[src/rtl/npu_instr_decode_queue.sv]
// rtl/npu_instr_decode_queue.sv - pipelined NPU instruction decoder with decoded-bundle FIFO
module npu_instr_decode_queue #(
    parameter int DATA_WIDTH = 16,
    parameter int ADDR_WIDTH = 20,
    parameter int DEPTH      = 4,
    parameter int TAG_WIDTH  = 8
) (
    input  logic                     clk,
    input  logic                     rst_n,
    input  logic                     flush,
    input  logic [31:0]              in_instr,
    input  logic                     in_valid,
    output logic                     in_ready,
    output logic                     out_valid,
    input  logic                     out_ready,
    output logic [3:0]               out_opcode,
    output logic [1:0]               out_fmt,
    output logic [3:0]               out_dest,
    output logic [3:0]               out_src_a,
    output logic [3:0]               out_src_b,
    output logic [DATA_WIDTH-1:0]    out_imm,
    output logic [ADDR_WIDTH-1:0]    out_addr,
    output logic                     out_illegal,
    output logic [TAG_WIDTH-1:0]     out_tag,
    output logic [$clog2(DEPTH):0]   occupancy,
    output logic [7:0]               err_count
);

    localparam int PTR_W = $clog2(DEPTH);
    localparam int CNT_W = PTR_W + 1;

    localparam logic [1:0] FMT_R = 2'd0;
    localparam logic [1:0] FMT_I = 2'd1;
    localparam logic [1:0] FMT_M = 2'd2;
    localparam logic [1:0] FMT_N = 2'd3;

    typedef struct packed {
        logic [3:0]            opcode;
        logic [1:0]            fmt;
        logic [3:0]            dest;
        logic [3:0]            src_a;
        logic [3:0]            src_b;
        logic [DATA_WIDTH-1:0] imm;
        logic [ADDR_WIDTH-1:0] addr;
        logic                  illegal;
        logic [TAG_WIDTH-1:0]  tag;
    } bundle_t;

    bundle_t              r_mem [DEPTH];
    logic [PTR_W-1:0]     r_wr_ptr;
    logic [PTR_W-1:0]     r_rd_ptr;
    logic [CNT_W-1:0]     r_count;
    logic [TAG_WIDTH-1:0] r_tag;
    logic [7:0]           r_err;

    bundle_t              w_dec;
    bundle_t              w_head;
    logic                 w_push;
    logic                 w_pop;

    // Handshakes depend only on registered occupancy, never on out_ready.
    assign in_ready  = (r_count < CNT_W'(DEPTH));
    assign out_valid = (r_count != '0);
    assign w_push    = in_valid && in_ready;
    assign w_pop     = out_valid && out_ready;

    // Combinational decode: keep only the fields the format actually uses.
    always_comb begin
        w_dec        = '0;
        w_dec.opcode = in_instr[31:28];
        w_dec.tag    = r_tag;
        case (in_instr[31:28])
            4'd0, 4'd9: begin
                w_dec.fmt = FMT_N;
            end
            4'd1, 4'd2: begin
                w_dec.fmt   = FMT_M;
                w_dec.dest  = in_instr[27:24];
                w_dec.src_a = in_instr[23:20];
                w_dec.addr  = in_instr[ADDR_WIDTH-1:0];
            end
            4'd3, 4'd4, 4'd5: begin
                w_dec.fmt   = FMT_R;
                w_dec.dest  = in_instr[27:24];
                w_dec.src_a = in_instr[23:20];
                w_dec.src_b = in_instr[19:16];
            end
            4'd6: begin
                // RELU is unary: src_b carries no meaning
                w_dec.fmt   = FMT_R;
                w_dec.dest  = in_instr[27:24];
                w_dec.src_a = in_instr[23:20];
            end
            4'd7, 4'd8: begin
                w_dec.fmt   = FMT_I;
                w_dec.dest  = in_instr[27:24];
                w_dec.src_a = in_instr[23:20];
                w_dec.imm   = DATA_WIDTH'($signed(in_instr[15:0]));
            end
            default: begin
                w_dec.fmt     = FMT_N;
                w_dec.illegal = 1'b1;
            end
        endcase
    end

    // Tag and error counter advance on every accept, including one dropped by flush.
    always_ff @(posedge clk or negedge rst_n) begin
        if (!rst_n) begin
            r_tag <= '0;
            r_err <= '0;
        end else if (w_push) begin
            r_tag <= r_tag + TAG_WIDTH'(1);
            if (w_dec.illegal && (r_err != 8'hFF)) begin
                r_err <= r_err + 8'd1;
            end
        end
    end

    // FIFO pointers and occupancy; flush wins over same-cycle push and pop.
    always_ff @(posedge clk or negedge rst_n) begin
        if (!rst_n) begin
            r_wr_ptr <= '0;
            r_rd_ptr <= '0;
            r_count  <= '0;
        end else if (flush) begin
            r_wr_ptr <= '0;
            r_rd_ptr <= '0;
            r_count  <= '0;
        end else begin
            if (w_push) begin
                r_wr_ptr <= r_wr_ptr + PTR_W'(1);
            end
            if (w_pop) begin
                r_rd_ptr <= r_rd_ptr + PTR_W'(1);
            end
            case ({w_push, w_pop})
                2'b10:   r_count <= r_count + CNT_W'(1);
                2'b01:   r_count <= r_count - CNT_W'(1);
                default: r_count <= r_count;
            endcase
        end
    end

    // Bundle storage; cleared on reset so the head reads as all-zero.
    always_ff @(posedge clk or negedge rst_n) begin
        if (!rst_n) begin
            for (int i = 0; i < DEPTH; i++) begin
                r_mem[i] <= '0;
            end
        end else if (w_push && !flush) begin
            r_mem[r_wr_ptr] <= w_dec;
        end
    end

    assign w_head      = r_mem[r_rd_ptr];
    assign out_opcode  = w_head.opcode;
    assign out_fmt     = w_head.fmt;
    assign out_dest    = w_head.dest;
    assign out_src_a   = w_head.src_a;
    assign out_src_b   = w_head.src_b;
    assign out_imm     = w_head.imm;
    assign out_addr    = w_head.addr;
    assign out_illegal = w_head.illegal;
    assign out_tag     = w_head.tag;
    assign occupancy   = r_count;
    assign err_count   = r_err;

endmodule

[config.mk]
export PLATFORM = asap7
export DESIGN_NAME = npu_instr_decode_queue
export DESIGN_NICKNAME = d
export VERILOG_FILES = /design/src/rtl/npu_instr_decode_queue.sv
export SDC_FILE = /design/constraint.sdc
export NUM_CORES = 1
export LEC_CHECK = 0
export BUFFER_PORTS_ARGS = -buffer_cell BUFx3_ASAP7_75t_R
export CAP_MARGIN = 20
export CORE_MARGIN = 1.5
export CORE_UTILIZATION = 38
export CORNER = BC
export CTS_CLUSTER_DIAMETER = 25
export DETAILED_ROUTE_END_ITERATION = 6
export GPL_ROUTABILITY_DRIVEN = 0
export GPL_TIMING_DRIVEN = 0
export PLACE_DENSITY_LB_ADDON = 0.05
export SLEW_MARGIN = 20
export SYNTH_ARGS = -nofsm -noshare
export SYNTH_HDL_FRONTEND = slang
export SYNTH_SLANG_ARGS = --single-unit
[constraint.sdc]
# times in ps, capacitances in fF
create_clock -name clk -period 330 [get_ports clk]
set_input_delay 33 -clock clk [delete_from_list [all_inputs] [get_ports clk]]
set_output_delay 33 -clock clk [all_outputs]
set_load 0.5 [all_outputs]
==> summary.md, run 1 <==
| Metric | Value |
|---|---|
| Status | `complete, no violations` |
| M4 GRT Util | `0.0176` |
| Clk Latency, worst-skew pair | `68 ps` |
| WS Path Type | `reg2out` |
| Pins over their slew limit | `0` |
| # fillers | `2,920` |
| Worst setup SP type | `flip-flop` |
| Die W | `26.6 um` |
| Arr. time, crit path | `271 ps` |
| GR peak layer | `M2` |
| Pre-Repair DR Iteration Count | `4` |
| Die height | `26.6 um` |
| Most frequent cells in the layout | `DFFASRHQNx1 (275), TIEHIx1 (275), AO21x1 (259)` |
| DR vias | `15,700` |
| Final Setup Violations | `0` |
| Placeable Area | `547 um^2` |
| Std-Cell Rows | `86` |
| Clock tree buffer depth | `3` |
| I/O Buffers | `110` |
| CP bufs+invs | `4` |
| Initial DRC Count | `298` |
| Number of vias per cell | `7.34` |
| Worst hold start | `in_instr[19]` |
| Crit end category | `output port` |
| Global-route wire length before repair | `8.62 mm` |
| Leak Pwr | `0.137 uW` |
| Setup WS pre-CTS | `97.6 ps` |
| GRT Residual Overflow | `0` |
| Synth unique cells | `34` |
| Critical Path RT | `297 ps` |
| Avg WL per Cell | `2.77 um` |
| Critical path, cell by cell | `BUFx2 > BUFx2 > BUFx2 > NOR2x1 > AO21x1 > AO21x1 > BUFx3` |
| Clock Skew | `7.39 ps` |
| Least-Margin Pin Slew | `197 ps` |
| RSZ-0062 raised after global routing | `false` |
| Vias in the first global route | `13,854` |
| Family with the most delay on the worst path | `buffers and inverters` |
| CTS Root Cell | `BUFx8` |
| Min-delay worst type | `in2reg` |
| P&R area growth vs syn | `18.3%` |
| Share of cells above drive strength 1 | `0.324` |
| Final setup margin | `25.6 ps` |
| # IOs | `113` |
| Synthesized flop and latch total | `275` |
| Critical R2R Launch | `occupancy[1]$_DFFE_PN0P_` |
| Seq/Total Area, Yosys | `0.492` |
| Total CTS buffers | `17` |
| Final period utilization | `0.922` |
| Initial Util | `0.387` |
| CTS tree | `done` |
| Clock sink count | `275` |
| Crit path max fanout | `10` |
| Worst path slowest cell | `DFFASRHQNx1` |
| Hold Fails Final Rpt | `0` |
| Power Dens Cells | `20,600 nW/um^2` |
| Syn avg cell area | `0.142 um^2` |
| Largest net degree at the start of global routing | `89` |
| Drt drc | `0` |
| Final #Nets | `1,995` |
| Gr usage total | `0.0986` |
| Post-layout min period | `304 ps` |
| M2 Track Usage GR | `0.239` |
| Peak Freq | `3290 MHz` |
| Reg clk slew, reported paths | `14 ps` |
| Htree depth | `1` |
| Max cap viols | `0` |
| Routed wire length | `5.94 mm` |
| Syn Std Cell Area | `212 um^2` |
| TNS Setup | `0 ps` |
| Largest stage delay on the critical path | `39 ps` |
| Synthesis Warnings | `1` |
| N_diodes | `0` |
| Resized Gates After CTS | `0` |
| Routing usage on M3 | `0.207` |
| Crit-path most repeated cell | `BUFx2` |
| Hpwl dp | `4.11 mm` |
| Peak supply drop | `5.27 mV` |
| Worst Setup SP | `r_rd_ptr[0]$_DFFE_PN0P_` |
| Final ANT Viol Nets | `0` |
| Full die area | `708 um^2` |
| Synth Instances | `1,492` |
| Max-slew headroom | `0.385` |
## worst paths after layout
path | to | slack, ps | cells past startpoint
max in group asynchronous | r_mem[129]$_DFFE_PN0P_ | 144 | 7
max | out_imm[15] | 26 | 7
min | r_mem[217]$_DFFE_PN0P_ | 4 | 4
min reg2reg | r_mem[130]$_DFFE_PN0P_ | 38 | 1
max reg2reg | occupancy[2]$_DFFE_PN0P_ | 98 | 7
min in group asynchronous | r_mem[37]$_DFFE_PN0P_ | 12 | 5
## state kept, by name, summed over array words and instances (netlist names)
signal / count
err_count: 8
occupancy: 3
r_mem: 252
r_rd_ptr: 2
r_tag: 8
r_wr_ptr: 2
## through the flow
| step | instances | hold slack [ps] | instance area, um^2 | util | power, uW |
|---|---|---|---|---|---|
| global placement | 2048 | 37.9 | 238 | 0.436 | 4160 |
| CTS | 2140 | 0.250 | 250 | 0.458 | 5190 |
| finish | 2140 | 4.04 | 250 | 0.458 | 5160 |
| global route | 2140 | 0.837 | 250 | 0.458 | 5340 |
| floorplan | 1766 | 16.1 | 224 | - | 3590 |
| detailed placement | 2051 | 38.0 | 239 | 0.438 | 4170 |
## cells in the mapped netlist
| library cell | instances | area share |
|---|---|---|
| AOI21x1 | 27 | 0.015 |
| AO21x1 | 259 | 0.11 |
| AND3x1 | 64 | 0.026 |
| AO32x1 | 1 | 0.00055 |
| INVx2 | 3 | 0.00083 |
| AND2x2 | 113 | 0.047 |
| BUFx4f | 2 | 0.0011 |
| BUFx6f | 17 | 0.012 |
| XOR2x1 | 1 | 0.00083 |
| TIEHIx1 | 1 | 0.00021 |
| XNOR2x2 | 8 | 0.0061 |
| OR3x1 | 10 | 0.0041 |
| AO221x1 | 1 | 0.00069 |
| AO21x2 | 77 | 0.037 |
| AND5x2 | 3 | 0.0041 |
| NAND2x1 | 80 | 0.033 |
| DFFASRHQNx1 | 275 | 0.49 |
| OR5x1 | 5 | 0.0028 |
| BUFx2 | 70 | 0.024 |
| AND4x1 | 2 | 0.00096 |
| OA21x2 | 31 | 0.015 |
| OAI21x1 | 16 | 0.0088 |
| OR2x2 | 9 | 0.0037 |
| INVx3 | 2 | 0.00069 |
| FAx1 | 1 | 0.00096 |
| AND3x2 | 1 | 0.00048 |
| OR4x1 | 9 | 0.0043 |
| AND5x1 | 1 | 0.00055 |
| NAND3x1 | 1 | 0.00076 |
| BUFx3 | 28 | 0.012 |
| OA211x2 | 67 | 0.037 |
| NOR2x1 | 166 | 0.069 |
| INVx1 | 136 | 0.028 |
| XOR2x2 | 5 | 0.0038 |
## power by group
part / switching [uW] / internal, uW
logic: 1010 / 1120
clock network: 472 / 532
registers: 341 / 1680
total: 1820 / 3340
## logic make-up (layout without fill, tap and decap cells)
logic type	count (synthesis)	in the layout	share of synthesized area
AO/OA/AOI/OAI	479	479	0.221
XOR/XNOR	14	14	0.0107
adder cells (fa/ha/maj)	1	1	0.000964
buffers and inverters	258	460	0.0781
flip-flops	275	275	0.492
other	1	275	0.000207
AND/OR/NAND/NOR	464	464	0.197
## area by class of cell
| type | instances | area (um^2) | area share |
|---|---|---|---|
| buffer | 117 | 10.3 | 0.0410 |
| timing repair buffer | 172 | 15.0 | 0.0598 |
| inverter | 141 | 6.27 | 0.0250 |
| multi-input combinational | 958 | 90.9 | 0.363 |
| sequential | 275 | 104 | 0.416 |
| tap | 172 | 5.02 | 0.0200 |
| clock buffer | 25 | 6.23 | 0.0249 |
| tie | 275 | 12.0 | 0.0480 |
| clock inverter | 5 | 0.467 | 0.00186 |
## repair_timing
item | CTS | global route
setup buffers | 0 | 0
hold buffers | 59 | 0
endpoints found under the hold margin | 237 | 0
## routing by layer
layer  routed length [um]  vias up  part of all wire
M1                      -     5553                 -
M2                   2400     9178              0.40
M3                   2950      879              0.50
M4                    468       90             0.079
M5                    118        0             0.020
M6                      0        0                 0
M7                      0        -                 0
## tightest hold or removal path: cells and delay by family
family | cells | cell delay (ps)
AO/OA/AOI/OAI | 1 | 12
AND/OR/NAND/NOR | 1 | 11
buffers and inverters | 2 | 26
Power figures use the tool's default switching activity.
==> run 2, diff against run 1 <==
--- a/config.mk
+++ b/config.mk
@@ -5,6 +5,7 @@
 export SDC_FILE = /design/constraint.sdc
 export NUM_CORES = 1
 export LEC_CHECK = 0
+export ABC_AREA = 1
 export BUFFER_PORTS_ARGS = -buffer_cell BUFx3_ASAP7_75t_R
 export CAP_MARGIN = 20
 export CORE_MARGIN = 1.5
==> summary.md, run 2 <==
| Metric | Value |
|---|---|
| Hold Fails Final Rpt | `0` |
| Max FFs per register | `252` |
| Avg WL per Cell | `2.67 um` |
| Synth Instances | `1,462` |
| Initial DRC Count | `219` |
| Sw Share | `0.342` |
| Drt drc | `0` |
| RSZ-0062 raised after global routing | `false` |
| Leak Pwr | `0.126 uW` |
| Clock Skew | `6.75 ps` |
| Max-slew headroom | `0.349` |
| Full die area | `701 um^2` |
| Area share of fa/ha/maj cells after synthesis | `0.000974` |
| Routed wire length | `5.62 mm` |
| Least-Margin Pin Slew | `208 ps` |
| GRT Residual Overflow | `0` |
| Top-count cell post-synth | `AO21x1` |
| Compound-Gate Fraction of Synth Area | `0.256` |
| Synth area leader | `DFFASRHQNx1` |
| Largest family of logic cells by synthesized area | `compound AO/OA/AOI/OAI gates` |
| Total Power | `5430 uW` |
| Async set-reset flop share out of synthesis | `1.00` |
| Share of cells above drive strength 1 | `0.225` |
| Int Pwr | `3570 uW` |
| Std-Cell Rows | `86` |
| CTS tree | `done` |
| Peak Freq | `3170 MHz` |
| Global-route wire length before repair | `8.24 mm` |
| Syn avg cell area | `0.143 um^2` |
| Largest stage delay on the critical path | `39 ps` |
| Worst path slowest cell | `DFFASRHQNx1` |
| M4 wire length | `387 um` |
| Worst setup SP type | `flip-flop` |
| Crit end category | `output port` |
| Reg clk slew, reported paths | `22 ps` |
| Largest reg by FF count | `r_mem` |
| Seq/Total Area, Yosys | `0.498` |
| P&R area growth vs syn | `18.1%` |
| Simple-Gate Fraction of Synth Area | `0.164` |
| Wl on M2 | `2.35 mm` |
| TNS Setup | `0 ps` |
| Initial Util | `0.385` |
| Clock tree buffer depth | `3` |
| Most common cell after layout, fill and taps aside | `AO21x1` |
| Final ANT Viol Nets | `0` |
| Sequential Power Share | `0.383` |
| Switch Pwr | `1860 uW` |
| Critical Path RT | `297 ps` |
| Max cap viols | `0` |
| Largest net degree at the start of global routing | `91` |
| Final #Nets | `1,958` |
| Crit path max fanout | `10` |
| Final period utilization | `0.956` |
| Clock sink count | `275` |
| Crit-path most repeated cell | `BUFx2` |
| CTS Root Cell | `BUFx8` |
| Most frequent cells in the layout | `AO21x1 (408), DFFASRHQNx1 (275), TIEHIx1 (275)` |
| Synth top cells by count | `AO21x1 (408), DFFASRHQNx1 (275), NOR2x1 (146), NAND2x1 (124), INVx1 (108)` |
| Peak supply drop | `5.05 mV` |
| CP bufs+invs | `5` |
| WL M3 | `2.79 mm` |
| Pins over their slew limit | `0` |
| Vias in the first global route | `13,381` |
| Power Dens Cells | `21,900 nW/um^2` |
| Clk Latency, worst-skew pair | `66 ps` |
| Synthesized flop and latch total | `275` |
| Post-layout min period | `315 ps` |
| Pre-Repair DR Iteration Count | `4` |
| Gr usage total | `0.0944` |
| Placeable Area | `544 um^2` |
| Htree depth | `1` |
| DR vias | `14,858` |
| Hpwl dp | `3.93 mm` |
| Leading register cell type out of synthesis | `DFFASRHQNx1` |
| Synthesis Warnings | `1` |
| Combinational group share of total power | `0.436` |
| Die W | `26.5 um` |
| I/O Buffers | `110` |
| Resized Gates After CTS | `0` |
| Arr. time, crit path | `282 ps` |
| Critical path, cell by cell | `BUFx2 > INVx1 > BUFx2 > BUFx2 > AO21x1 > AO21x1 > NAND2x1 > BUFx3` |
| Yosys top cell area share | `0.498` |
| Min-delay worst type | `in2reg` |
| Status | `complete, no violations` |
| Final Setup Violations | `0` |
| Synth unique cells | `27` |
| XOR/XNOR Fraction of Synth Area | `0.0115` |
| Ranking of synthesized cells by area | `DFFASRHQNx1 (50%), AO21x1 (17%), NOR2x1 (6.1%), AOI21x1 (5.7%), NAND2x1 (5.2%)` |
| WS Path Type | `reg2out` |
| N_diodes | `0` |
| Die height | `26.5 um` |
| # IOs | `113` |
| Clock Power Share | `0.181` |
| Total CTS buffers | `17` |
| Syn Std Cell Area | `209 um^2` |
| Family with the most delay on the worst path | `buffers and inverters` |
| Number of vias per cell | `7.07` |
run 2: cell type report:
type | count | area (um^2)
fillers | 2907 | 297
repair buffers | 165 | 14.5
well taps | 172 | 5.02
tie cells | 275 | 12.0
multi-input cells | 965 | 90.6
clock inverters | 4 | 0.335
flip-flops and latches | 275 | 104
inverters | 113 | 5.06
clock buffers | 25 | 6.12
plain buffers | 108 | 9.56
run 2: cell families after synthesis:
family	after synthesis
compound gates	560
xor+xnor	15
fa+ha+maj	1
buf+inv	221
flops	275
other cells	1
simple gates	389
run 2: worst reg2reg max path: cells and delay by family, from the launching register on:
kind	cells	stage delay [ps]
DFF	1	61
buffers and inverters	4	76
and+or+nand+nor	3	78
AOI/OAI and AO/OA	1	20
run 2: final timing paths:
kind,start,endpoint,slack [ps],cells past startpoint
max,r_rd_ptr[1]$_DFFE_PN0P_,out_src_b[3],15,8
min,in_instr[18],r_mem[173]$_DFFE_PN0P_,0.9,4
max reg2reg,occupancy[2]$_DFFE_PN0P_,r_mem[108]$_DFFE_PN0P_,78,8
min reg2reg,err_count[4]$_DFFE_PN0P_,err_count[4]$_DFFE_PN0P_,39,1
max in group asynchronous,rst_n,r_mem[55]$_DFFE_PN0P_,202,5
min in group asynchronous,rst_n,r_mem[78]$_DFFE_PN0P_,6,4
run 2: metal layers:
layer	global-route usage	vias to the layer above	share of wire
M2	0.234	8704	0.42
M4	0.0160	88	0.069
M6	0	0	0
M3	0.196	680	0.50
M1	-	5386	-
M5	0.0121	0	0.015
M7	0	-	0
run 2: power by group through the flow:
stage	sequential (uW)	clock, uW	combinational, uW
3_5_place_dp	2100	0	2370
3_3_place_gp	2110	0	2360
2_1_floorplan	2070	0	1760
6_report	2080	983	2370
4_1_cts	2080	993	2400
5_1_grt	2100	1030	2500
run 2: stage by stage:
| stage | instances | instance area [um^2] | hold WS [ps] | setup WS [ps] | util |
|---|---|---|---|---|---|
| 6_report | 2102 | 247 | 0.919 | 14.7 | 0.455 |
| 5_1_grt | 2102 | 247 | 0.737 | 4.53 | 0.455 |
| 3_3_place_gp | 2018 | 236 | 37.9 | 30.5 | 0.434 |
| 4_1_cts | 2102 | 247 | 0.109 | 13.2 | 0.455 |
| 2_1_floorplan | 1736 | 221 | 16.1 | 117 | - |
| 3_5_place_dp | 2021 | 237 | 37.5 | 83.2 | 0.436 |
run 2: what timing repair did:
| action | CTS | global route |
|---|---|---|
| setup buffers | 0 | 0 |
| hold endpoints to repair | 186 | 0 |
| hold buffers | 52 | 0 |
==> run 3, diff against run 2 <==
--- a/config.mk
+++ b/config.mk
@@ -5,18 +5,15 @@
 export SDC_FILE = /design/constraint.sdc
 export NUM_CORES = 1
 export LEC_CHECK = 0
-export ABC_AREA = 1
 export BUFFER_PORTS_ARGS = -buffer_cell BUFx3_ASAP7_75t_R
 export CAP_MARGIN = 20
 export CORE_MARGIN = 1.5
 export CORE_UTILIZATION = 38
 export CORNER = BC
-export CTS_CLUSTER_DIAMETER = 25
 export DETAILED_ROUTE_END_ITERATION = 6
 export GPL_ROUTABILITY_DRIVEN = 0
 export GPL_TIMING_DRIVEN = 0
 export PLACE_DENSITY_LB_ADDON = 0.05
-export SLEW_MARGIN = 20
 export SYNTH_ARGS = -nofsm -noshare
 export SYNTH_HDL_FRONTEND = slang
 export SYNTH_SLANG_ARGS = --single-unit
==> summary.md, run 3 (synthesis gave the netlist of run 1 again) <==
| Metric | Value |
|---|---|
| Most frequent cells in the layout | `DFFASRHQNx1 (275), TIEHIx1 (275), AO21x1 (259)` |
| Placeable Area | `547 um^2` |
| Int Pwr | `3340 uW` |
| RSZ-0062 raised after global routing | `false` |
| Area used by multi-input combinational logic | `90.9 um^2` |
| Finished Cell Area | `250 um^2` |
| Register area | `104 um^2` |
| Gr usage total | `0.0986` |
| Worst-case reg-to-reg path depth | `7` |
| CTS Hold Buffers Added | `59` |
| Total Power | `5160 uW` |
| Initial Util | `0.387` |
| M4 wire length | `463 um` |
| Switch Pwr | `1820 uW` |
| DR vias | `15,640` |
| Critical R2R Capture | `occupancy[2]$_DFFE_PN0P_` |
| Pins over their slew limit | `0` |
| Share of cells above drive strength 1 | `0.324` |
| Final #Nets | `1,995` |
| Worst Setup SP | `r_rd_ptr[0]$_DFFE_PN0P_` |
| Status | `complete, no violations` |
| WL M3 | `2.95 mm` |
| N_diodes | `0` |
| Die W | `26.6 um` |
| # IOs | `113` |
| Largest reg by FF count | `r_mem` |
| Clock tree buffer depth | `3` |
| Min-delay worst type | `in2reg` |
| Resized Gates After CTS | `0` |
| Hpwl dp | `4.11 mm` |
| Leak Pwr | `0.137 uW` |
| Power Dens Cells | `20,600 nW/um^2` |
| WS Path Type | `reg2out` |
| Reg clk slew, reported paths | `14 ps` |
| Vias in the first global route | `13,853` |
| Max FFs per register | `252` |
| Crit-path most repeated cell | `BUFx2` |
| Final Setup Violations | `0` |
| Cell depth of the worst setup path | `7` |
| # Post-CTS Setup Buffers | `0` |
| Critical Path RT | `297 ps` |
| Worst setup SP type | `flip-flop` |
| Arr. time, crit path | `272 ps` |
| P&R area growth vs syn | `18.3%` |
| Largest net degree at the start of global routing | `89` |
| Clock Power Share | `0.195` |
| CTS tree | `done` |
| Htree depth | `1` |
| Post-layout min period | `305 ps` |
| CTS Root Cell | `BUFx8` |
| Placed inst area | `239 um^2` |
| Total CTS buffers | `17` |
| I/O Buffers | `110` |
| Crit path max fanout | `10` |
| # fillers | `2,917` |
| Wl on M2 | `2.41 mm` |
| Hold Fails Final Rpt | `0` |
| Clock sink count | `275` |
| Max-slew headroom | `0.385` |
| Clock Skew | `7.54 ps` |
| Peak supply drop | `5.27 mV` |
| Max cap viols | `0` |
| Critical R2R Launch | `occupancy[1]$_DFFE_PN0P_` |
| Largest stage delay on the critical path | `39 ps` |
| Worst reg-to-reg setup slack | `97 ps` |
| Std-Cell Rows | `86` |
| Drt drc | `0` |
| Worst path slowest cell | `DFFASRHQNx1` |
| Die height | `26.6 um` |
| Worst Setup EP | `out_imm[15]` |
| Routed wire length | `5.94 mm` |
| Least-Margin Pin Slew | `197 ps` |
| Critical path, cell by cell | `BUFx2 > BUFx2 > BUFx2 > NOR2x1 > AO21x1 > AO21x1 > BUFx3` |
| GRT Residual Overflow | `0` |
| Final ANT Viol Nets | `0` |
| CP bufs+invs | `4` |
| TNS Setup | `0 ps` |
| Global-route wire length before repair | `8.62 mm` |
| WHS | `4.32 ps` |
| Crit end category | `output port` |
| Combinational group share of total power | `0.414` |
| Number of vias per cell | `7.31` |
| Clk Latency, worst-skew pair | `68 ps` |
| Peak Freq | `3280 MHz` |
| Initial DRC Count | `292` |
| Family with the most delay on the worst path | `buffers and inverters` |
| Sequential Power Share | `0.392` |
| Sw Share | `0.353` |
| Pre-Repair DR Iteration Count | `4` |
| Full die area | `708 um^2` |
| Finished Core Util | `0.458` |
| Final period utilization | `0.924` |
| Avg WL per Cell | `2.77 um` |
## run 3: cell types whose count changed in the layout (fill, tap and decap cells not counted), sizes merged, moves of 16 or more
| cell | delta |
|---|---|
| OA21 | +28 |
| NOR2 | +19 |
| OA211 | +67 |
| BUF | +16 |
| NAND2 | -45 |
| AND3 | +58 |
| INV | +29 |
| OAI21 | -27 |
| AO21 | -72 |
| AOI21 | -76 |
## run 3: stage by stage
stage                     worst slack, ps  instances
after floorplan                       124       1766
after global placement               14.8       2048
after detailed placement             97.6       2051
after CTS                            22.1       2140
after global routing                 15.4       2140
final                                25.2       2140
## run 3: power by group through the flow
stage,clock (uW),combinational (uW),sequential (uW)
3_5_place_dp,0,2120,2050
4_1_cts,1020,2150,2020
2_1_floorplan,0,1580,2010
5_1_grt,1050,2250,2050
6_report,1000,2140,2020
3_3_place_gp,0,2110,2060
## run 3: metal layers
metal | vias to the layer above | track usage | share of wire
M1 | 5553 | - | -
M2 | 9120 | 0.240 | 0.41
M3 | 877 | 0.207 | 0.50
M4 | 90 | 0.0176 | 0.078
M5 | 0 | 0.0152 | 0.020
M6 | 0 | 0 | 0
M7 | - | 0 | 0
## run 3: tightest hold or removal path: stages
cell and delay (ps):
BUFx2 10, BUFx3 14, AND3x1 12, AO21x2 14
## run 3: worst min-delay path by stage
stage / depth (start not counted) / startpoint / endpoint / slack [ps]
after floorplan: 0 / rst_n / err_count[0]$_DFFE_PN0P_ / 16
after global placement: 1 / r_mem[126]$_DFFE_PN0P_ / r_mem[126]$_DFFE_PN0P_ / 38
after detailed placement: 1 / rst_n / r_mem[36]$_DFFE_PN0P_ / 35
after CTS: 4 / in_instr[20] / r_mem[112]$_DFFE_PN0P_ / 0.3
after global routing: 4 / in_instr[6] / r_mem[15]$_DFFE_PN0P_ / 0.8
final: 4 / in_instr[3] / r_mem[12]$_DFFE_PN0P_ / 4
## run 3: final cells by class
type,count,share of cell area
Sequential cell,275,0.416
Tap cell,172,0.0200
Inverter,141,0.0250
Clock buffer,25,0.0249
Clock inverter,5,0.00186
Multi-Input combinational cell,958,0.363
Tie cell,275,0.0481
Timing Repair Buffer,172,0.0597
Buffer,117,0.0410
